$ cat config.mk
export PLATFORM = ihp-sg13g2
export DESIGN_NAME = ipsxe_floating_point_apm_addshare_arb_v1_0
export DESIGN_NICKNAME = d
export VERILOG_FILES = /design/src/rtl/ipsxe_floating_point_apm_addshare_arb_v1_0_pkg.sv /design/src/rtl/ipsxe_floating_point_rr_arb_v1_0.sv /design/src/rtl/ipsxe_floating_point_apm_addshare_arb_v1_0.sv
export SDC_FILE = /design/constraint.sdc
export NUM_CORES = 1
export LEC_CHECK = 0
export BUFFER_PORTS_ARGS = -buffer_cell sg13g2_buf_2
export CAP_MARGIN = 10
export CORE_UTILIZATION = 48
export CTS_CLUSTER_DIAMETER = 150
export DETAILED_ROUTE_END_ITERATION = 7
export GPL_TIMING_DRIVEN = 0
export PLACE_DENSITY = 0.81
export SLEW_MARGIN = 40
export SYNTH_ARGS = -nofsm -noshare
export SYNTH_HDL_FRONTEND = slang
export SYNTH_SLANG_ARGS = --single-unit
$ cat constraint.sdc
create_clock -name i_clk -period 1.8 [get_ports i_clk]
set_clock_uncertainty 0.15 [all_clocks]
set_input_delay 0.27 -clock i_clk [delete_from_list [all_inputs] [get_ports i_clk]]
set_output_delay 0.27 -clock i_clk [all_outputs]
set_load 0.1 [all_outputs]
$ cat src/rtl/ipsxe_floating_point_apm_addshare_arb_v1_0_pkg.sv
// Shared helpers for the APM add-share arbiter slice.
// Width helpers keep tag and slot sizing in one place.
package ipsxe_floating_point_apm_addshare_arb_v1_0_pkg;

  function automatic int clog2(input int n);
    int r;
    r = 0;
    while ((1 << r) < n) r++;
    return (r < 1) ? 1 : r;
  endfunction

  function automatic int tag_width(input int id_w);
    return id_w + 1;
  endfunction

  function automatic int slot_width(input int a_w);
    return a_w + 1;
  endfunction

  localparam int DEF_NUM_REQ = 4;
  localparam int DEF_A_WIDTH = 9;
  localparam int TAG_W  = tag_width(clog2(DEF_NUM_REQ));
  localparam int SLOT_W = slot_width(DEF_A_WIDTH);

endpackage

$ cat src/rtl/ipsxe_floating_point_rr_arb_v1_0.sv
// Combinational round-robin arbiter.
// Search starts at ptr; next pointer is one past the winner.
module ipsxe_floating_point_rr_arb_v1_0
  import ipsxe_floating_point_apm_addshare_arb_v1_0_pkg::*;
#(
  parameter int N  = 4,
  parameter int PW = clog2(N)
) (
  input  logic [N-1:0]  eligible,
  input  logic [PW-1:0] ptr,
  output logic [N-1:0]  grant,
  output logic [PW-1:0] nxt_ptr
);

  logic [PW-1:0] idx;

  // Walk from farthest to nearest so the nearest hit wins.
  always_comb begin
    grant   = '0;
    nxt_ptr = ptr;
    idx     = '0;
    for (int o = N - 1; o >= 0; o--) begin
      idx = PW'((int'(ptr) + o) % N);
      if (eligible[idx]) begin
        grant      = '0;
        grant[idx] = 1'b1;
        nxt_ptr    = PW'((int'(idx) + 1) % N);
      end
    end
  end

endmodule

$ cat src/rtl/ipsxe_floating_point_apm_addshare_arb_v1_0.sv
// Time-shares one APM post-adder (a0_hi + signed cin)
// between NUM_REQ requesters with per-requester result slots.
module ipsxe_floating_point_apm_addshare_arb_v1_0
  import ipsxe_floating_point_apm_addshare_arb_v1_0_pkg::*;
#(
  parameter int NUM_REQ = 4,
  parameter int A_WIDTH = 9,
  parameter int C_WIDTH = 2,
  parameter int APM_LAT = 1,
  parameter int ID_W    = clog2(NUM_REQ)
) (
  input  logic                           i_clk,
  input  logic                           i_rst_n,
  input  logic [NUM_REQ-1:0]             i_req_valid,
  output logic [NUM_REQ-1:0]             o_req_ready,
  input  logic [NUM_REQ*A_WIDTH-1:0]     i_req_a0_hi,
  input  logic [NUM_REQ*C_WIDTH-1:0]     i_req_cin,
  output logic [A_WIDTH:0]               o_apm_z,
  output logic [A_WIDTH:0]               o_apm_x,
  input  logic [A_WIDTH:0]               i_apm_p,
  output logic [NUM_REQ-1:0]             o_rsp_valid,
  input  logic [NUM_REQ-1:0]             i_rsp_ready,
  output logic [NUM_REQ*(A_WIDTH+1)-1:0] o_rsp_data,
  output logic                           o_busy
);

  localparam int P_W = slot_width(A_WIDTH);
  localparam int TW  = tag_width(ID_W);

  logic [NUM_REQ-1:0] outstanding;
  logic [NUM_REQ-1:0] rsp_v;
  logic [NUM_REQ-1:0] eligible;
  logic [NUM_REQ-1:0] grant;
  logic [NUM_REQ-1:0] hs;
  logic [NUM_REQ-1:0] cap;
  logic [NUM_REQ-1:0] out_nxt;
  logic [NUM_REQ-1:0] rsp_nxt;
  logic [ID_W-1:0]    ptr;
  logic [ID_W-1:0]    nxt_ptr;
  logic [ID_W-1:0]    gid;
  logic [TW-1:0]      g_tag;
  logic [TW-1:0]      al_tag;
  logic [P_W-1:0]     slot [NUM_REQ];

  assign eligible = i_req_valid & ~outstanding & {NUM_REQ{i_rst_n}};

  ipsxe_floating_point_rr_arb_v1_0 #(
    .N  (NUM_REQ),
    .PW (ID_W)
  ) u_arb (
    .eligible (eligible),
    .ptr      (ptr),
    .grant    (grant),
    .nxt_ptr  (nxt_ptr)
  );

  assign o_req_ready = grant;

  always_comb begin
    o_apm_z = '0;
    o_apm_x = '0;
    gid     = '0;
    for (int i = 0; i < NUM_REQ; i++) begin
      if (grant[i]) begin
        gid     = ID_W'(i);
        o_apm_z = {1'b0, i_req_a0_hi[i*A_WIDTH +: A_WIDTH]};
        o_apm_x = {{(P_W-C_WIDTH){i_req_cin[i*C_WIDTH+C_WIDTH-1]}},
                   i_req_cin[i*C_WIDTH +: C_WIDTH]};
      end
    end
  end

  assign g_tag = {|grant, gid};

  generate
    if (APM_LAT == 0) begin : g_nopipe
      assign al_tag = g_tag;
    end else begin : g_pipe
      logic [TW-1:0] pipe [APM_LAT];
      always_ff @(posedge i_clk or negedge i_rst_n) begin
        if (!i_rst_n) begin
          for (int k = 0; k < APM_LAT; k++) pipe[k] <= '0;
        end else begin
          pipe[0] <= g_tag;
          for (int k = 1; k < APM_LAT; k++) pipe[k] <= pipe[k-1];
        end
      end
      assign al_tag = pipe[APM_LAT-1];
    end
  endgenerate

  assign hs      = rsp_v & i_rsp_ready;
  assign cap     = al_tag[TW-1] ?
                   (NUM_REQ'(1) << al_tag[ID_W-1:0]) : '0;
  assign out_nxt = (outstanding | grant) & ~hs;
  assign rsp_nxt = (rsp_v & ~hs) | cap;

  // In-flight tags are always covered by their outstanding bit.
  always_ff @(posedge i_clk or negedge i_rst_n) begin
    if (!i_rst_n) begin
      ptr         <= '0;
      outstanding <= '0;
      rsp_v       <= '0;
      o_busy      <= 1'b0;
      for (int i = 0; i < NUM_REQ; i++) slot[i] <= '0;
    end else begin
      ptr         <= nxt_ptr;
      outstanding <= out_nxt;
      rsp_v       <= rsp_nxt;
      o_busy      <= |out_nxt | |rsp_nxt;
      for (int i = 0; i < NUM_REQ; i++)
        if (cap[i]) slot[i] <= i_apm_p;
    end
  end

  always @(posedge i_clk) begin
    if (i_rst_n && al_tag[TW-1])
      assert (!rsp_v[al_tag[ID_W-1:0]]);
  end

  assign o_rsp_valid = rsp_v;

  always_comb begin
    o_rsp_data = '0;
    for (int i = 0; i < NUM_REQ; i++)
      o_rsp_data[i*P_W +: P_W] = slot[i];
  end

endmodule

# == After elaboration in Yosys (flattened, before gate mapping) ==
# Cells that the tools add are included.
# totals
reg_bits,54
latchBits,0
ramBits,0
rom_bits,0
in_bits,64
output_inout_bits,69
wordCells,78
memories,0
# op_classes
addsub,6
mul,0
div,0
n_lt_le_gt_ge,8
n_eq_ne,0
n_shift,1
mux,36
n_bitwise,10
n_reduce_logical,8
# ops
operator,n
$mux W10,6
$and A4 B4 Y4,5
$mux W4,5
$mux W9,2
$lt A2 B3 Y1 const B,4
$mux W2,6
$reduce_or A4 Y1,3
$mux W1,9
$add A2 B1 Y2 const B,4
$bmux W1 S2,4
$demux W1 S2,4
$ge A2 B1 Y1 const B,4
$not A4 Y4,2
$or A4 B4 Y4,2
$add A2 B2 Y2 const B,2
$logic_and A1 B1 Y1,4
$reduce_bool A4 Y1,1
$shl A1 B2 Y4 const A,1
$or A1 B1 Y1,1

# == Longest topological paths before layout ==
# depth
ltp_word,13
ltp_mapped,7

# == Cells and area by module ==
# Synthesis repeated with hierarchy kept, for this count alone.
# unflattened
hier_cells,238
hier_area_um2,4691.7
# by_module_without_submodules
module,n_inst,cells_each,area_per_inst_um2
ipsxe_floating_point_apm_addshare_arb_v1_0,1,205,4397.7
ipsxe_floating_point_rr_arb_v1_0,1,33,293.9

# == Least setup slack after synthesis ==
# No wires, ideal clock.
# synth_path
path_kind,input-to-output
from,in i_req_valid[0]
to,out o_apm_x[2]
arrival_time_ps,1971
t_required_ps,1380
setup_slack_ps,-591
cell_stages,6
n_path_buf,1
path_cell_list,nand2b_1 -> o21ai_1 -> a221oi_1 -> a22oi_1 -> nand3_1 -> buf_1
# synth_via
elab_chain_cells,12
word_cells_on_any_way,18
# synth_lines
element,line,rtl
"start, declared",ipsxe_floating_point_apm_addshare_arb_v1_0.sv:14,"input logic [NUM_REQ-1:0] i_req_valid,"
$and A4 B4 Y4 * (2 in a row),ipsxe_floating_point_apm_addshare_arb_v1_0.sv:45,assign eligible = i_req_valid & ~outstanding & {NUM_REQ{i_rst_n}};
$bmux W1 S2,ipsxe_floating_point_rr_arb_v1_0.sv:24,if (eligible[idx]) begin
$mux W1 (not written as such),ipsxe_floating_point_rr_arb_v1_0.sv:24,
$mux W4 (3 in a row),ipsxe_floating_point_rr_arb_v1_0.sv:24,
$mux W4 *,ipsxe_floating_point_rr_arb_v1_0.sv:24,
$mux W10 (3 in a row),ipsxe_floating_point_apm_addshare_arb_v1_0.sv:64,if (grant[i]) begin
$mux W10 *,ipsxe_floating_point_apm_addshare_arb_v1_0.sv:64,
"end, declared",ipsxe_floating_point_apm_addshare_arb_v1_0.sv:19,"output logic [A_WIDTH:0] o_apm_x,"
# Mark *: on every way between the ends. The rest lies on a longest branch, timed or not. The select of a mux whose other input is x is not followed.

# == Worst setup path in the final report ==
# layout_path
from,reg outstanding[0]
to,out o_apm_x[3]
# layout_via
elab_chain_cells,13
word_cells_on_any_way,19
# layout_lines
element,line,rtl
"start, declared",ipsxe_floating_point_apm_addshare_arb_v1_0.sv:30,logic [NUM_REQ-1:0] outstanding;
"start signal, assigned",ipsxe_floating_point_apm_addshare_arb_v1_0.sv:108,outstanding <= out_nxt;
$not A4 Y4 *,ipsxe_floating_point_apm_addshare_arb_v1_0.sv:45,
$and A4 B4 Y4 * (2 in a row),ipsxe_floating_point_apm_addshare_arb_v1_0.sv:45,
$bmux W1 S2,ipsxe_floating_point_rr_arb_v1_0.sv:24,
$mux W1 (not written as such),ipsxe_floating_point_rr_arb_v1_0.sv:24,
$mux W4 (3 in a row),ipsxe_floating_point_rr_arb_v1_0.sv:24,
$mux W4 *,ipsxe_floating_point_rr_arb_v1_0.sv:24,
$mux W10 (3 in a row),ipsxe_floating_point_apm_addshare_arb_v1_0.sv:64,
$mux W10 *,ipsxe_floating_point_apm_addshare_arb_v1_0.sv:64,
# Marks and branches as above.

==> results.yml <==
run_status:
  status: "complete, but fails checks"
  violations: "setup timing"
power_and_ir_drop:
  powerDensity_nw_per_um2: 1024
  ir_worst_vdd_uv: 8118
  p_leak_nw: 219.3
  power.total_w: 0.008019
synth:
  synth_top_area_share_pct: 55.34
  ys_seq_area_share_pct: 55.34
  ys_types: 27
  synth-xor-area-share_pct: 0
  synth_simple_gate_area_share_pct: 16.70
  yosysTopAreaCell: "dfrbpq_1"
  syn-cell-area_um2: 4781
  synth_comb_area_leader: "simple AND/OR/NAND/NOR gates"
  syn_area_per_cell_um2: 19.59
  synth-compound-area-share_pct: 7.997
  synth_warnings: 1
  synth_mux_area_share_pct: 15.18
  synth-seq-cells: 54
  synth_cells: 244
  synthTopCellsByArea: "dfrbpq_1 (55%), mux2_1 (15%), nand2b_1 (5.9%)"
  syn_nets: 308
floorplanning:
  die_h_um: 134.8
  start_util_pct: 48.96
  die_w_um: 134.8
  tapCellCount: 0
  rows: 26
  io_pins: 133
  core_um2: 9765
  dieArea_um2: 18170
detailed_routing:
  drtIter0Drc: 316
  drc: 0
  wl_metal3_um: 6946
  routedWlPerCell_um: 33.15
  first_pass_iters: 4
  metal4_length_um: 1468
  antenna_left: 0
  wirelength_um: 15550
  wl_metal2_um: 7133
  viasPerCell: 6.043
  num_vias: 2834
grt:
  grt_antenna_before_repair: 0
  grt_pass1_wl_um: 20030
  track_usage_pct: 10.18
  grt_pass1_vias: 2681
  grt_max_degree: 9
  grt_overflow: 0
worst_setup_path:
  crit_chain: "buf_1, nor2b_2, o21ai_1, buf_1, a22oi_1, nand2b_1, nand3_1, buf_4, buf_16, buf_8, buf_16"
  cp_max_fo: 8
  cp.required_ns: 1.38
  cp.arrival_ns: 1.63
  worst_setup_path_start_kind: "flop"
  timing.critical_path.buf_inv: 6
  worst-setup-path-type: "flop to output port"
  cpLargestDelayFamily: "buffers and inverters"
  max_stage_delay_ns: 0.20
  slowest_stage: "dfrbpq_2"
  cp-end-kind: "output port"
cells_and_area:
  post-route-util_pct: 80.23
  drive_gt1_share_pct: 40.72
  final_cells: 469
  fill_cells: 330
  n_antenna_cell: 0
  syn_to_final_growth_pct: 63.87
  final_nets: 533
place:
  placement.io_buffers: 131
  dp.cells: 395
  dp_hpwl_um: 9417
  globalplace.congestion: 0.6141
timing:
  min_period_over_period_pct: 113.7
  grt_setup_unrepaired: "yes"
  finalMaxSlewViolations: 0
  tightest_slew_ns: 0.2742
  finalHoldViolCount: 0
  fin_ws_ns: -0.2473
  setup_viol: 21
  fmax_mhz: 488.4
  setup-tns-final_ns: -4.091
  period_needed_ns: 2.047
  drv_fanout: 0
  slew_headroom_pct: 89.06
clock_network:
  clk_pin_slew_worst_paths_ns: 0.05
  cts.sinks: 54
  cts_root_buf: "buf_4"
  cts_buffers: 9
  cts_tree: "built"
  cts_htree_levels: 3
  clockBufferDepth: 2
  insertion_delay_ns: 0.23
flow_run:
  maxCapViolCount: 0
hold_path:
  hold_class: "primary input to flop"
-- final timing paths --
path	from	to	slack, ns	cells past startpoint
max	outstanding[0]$_DFF_PN0_	o_apm_x[3]	-0.25	11
min	i_rsp_ready[1]	outstanding[1]$_DFF_PN0_	0.06	2
max reg2reg	outstanding[0]$_DFF_PN0_	ptr[1]$_DFFE_PN0P_	-0.20	21
min reg2reg	o_rsp_data[10]$_DFFE_PN0P_	o_rsp_data[10]$_DFFE_PN0P_	0.17	1
max in group asynchronous	i_rst_n	o_rsp_data[4]$_DFFE_PN0P_	0.82	3
min in group asynchronous	i_rst_n	o_rsp_data[7]$_DFFE_PN0P_	0.09	1
-- power breakdown --
group / internal, W / switching [W]
Combinational: 0.00177 / 0.00320
Sequential: 0.00240 / 0.000222
Clock: 0.000188 / 0.000238
Total: 0.00436 / 0.00366
-- synth_stat cells (all sizes together) --
master / number
dfrbpq: 54
mux2: 40
nand2b: 33
buf: 19
a22oi: 15
nand2: 15
nand3: 14
o21ai: 9
nor2b: 8
inv: 7
a21oi: 6
a221oi: 4
and2: 4
nor2: 4
and3: 3
nand4: 3
a21o: 2
nand3b: 1
or2: 1
or3: 1
tielo: 1
-- sequential cells by signal (all words and copies together) (netlist names) --
signal and cells:
al_tag 3, o_busy 1, o_rsp_data 40, o_rsp_valid 4, outstanding 4, ptr 2
-- layout make-up --
type	count	area [um^2]	area share (%)
plain buffers	18	299.4	3.821
multi-input cells	163	1927	24.59
clock buffers	9	130.6	1.667
clock inverters	2	10.89	0.1390
inverters	7	50.80	0.6484
repair buffers	215	2754	35.16
tie cells	1	7.258	0.09264
flip-flops and latches	54	2654	33.88
-- timing repair --
action	CTS	global route
hold buffers	0	0
pin swaps	12	13
setup buffers	34	38
endpoints found under the setup margin	23	24
gates resized for setup	82	44
-- cells by family (layout without fill, tap and decap cells) --
group / count (synthesis) / count (layout)
other cells: 1 / 1
compound gates: 36 / 36
mux: 40 / 40
flops: 54 / 54
buf+inv: 26 / 251
simple gates: 87 / 87
-- metrics by stage --
stage / area [um^2] / setup slack [ns] / hold WS, ns
3_3_place_gp: 5988 / -0.7643 / 0.1574
3_5_place_dp: 6133 / -0.6614 / 0.1587
2_1_floorplan: 4799 / -0.5389 / 0.1463
5_1_grt: 7835 / -0.3375 / 0.03245
6_report: 7835 / -0.2473 / 0.05679
4_1_cts: 7091 / -0.07108 / 0.02657
-- per-layer routing --
layer	GRT usage (%)	vias to the layer above	share of wire, %
Metal3	16.37	181	45
Metal4	0.6255	0	9.4
Metal1	-	1346	-
Metal5	0	-	0
Metal2	24.73	1307	46
-- placed cells by master (no fill, tap or decap), drive strengths merged --
master,n
a21o,2
a21oi,6
a221oi,4
a22oi,15
and2,4
and3,3
buf,242
dfrbpq,54
inv,9
mux2,40
nand2,15
nand2b,33
nand3,14
nand3b,1
nand4,3
nor2,4
nor2b,8
o21ai,9
or2,1
or3,1
tielo,1
No activity file was read; power rests on OpenSTA's default activity.
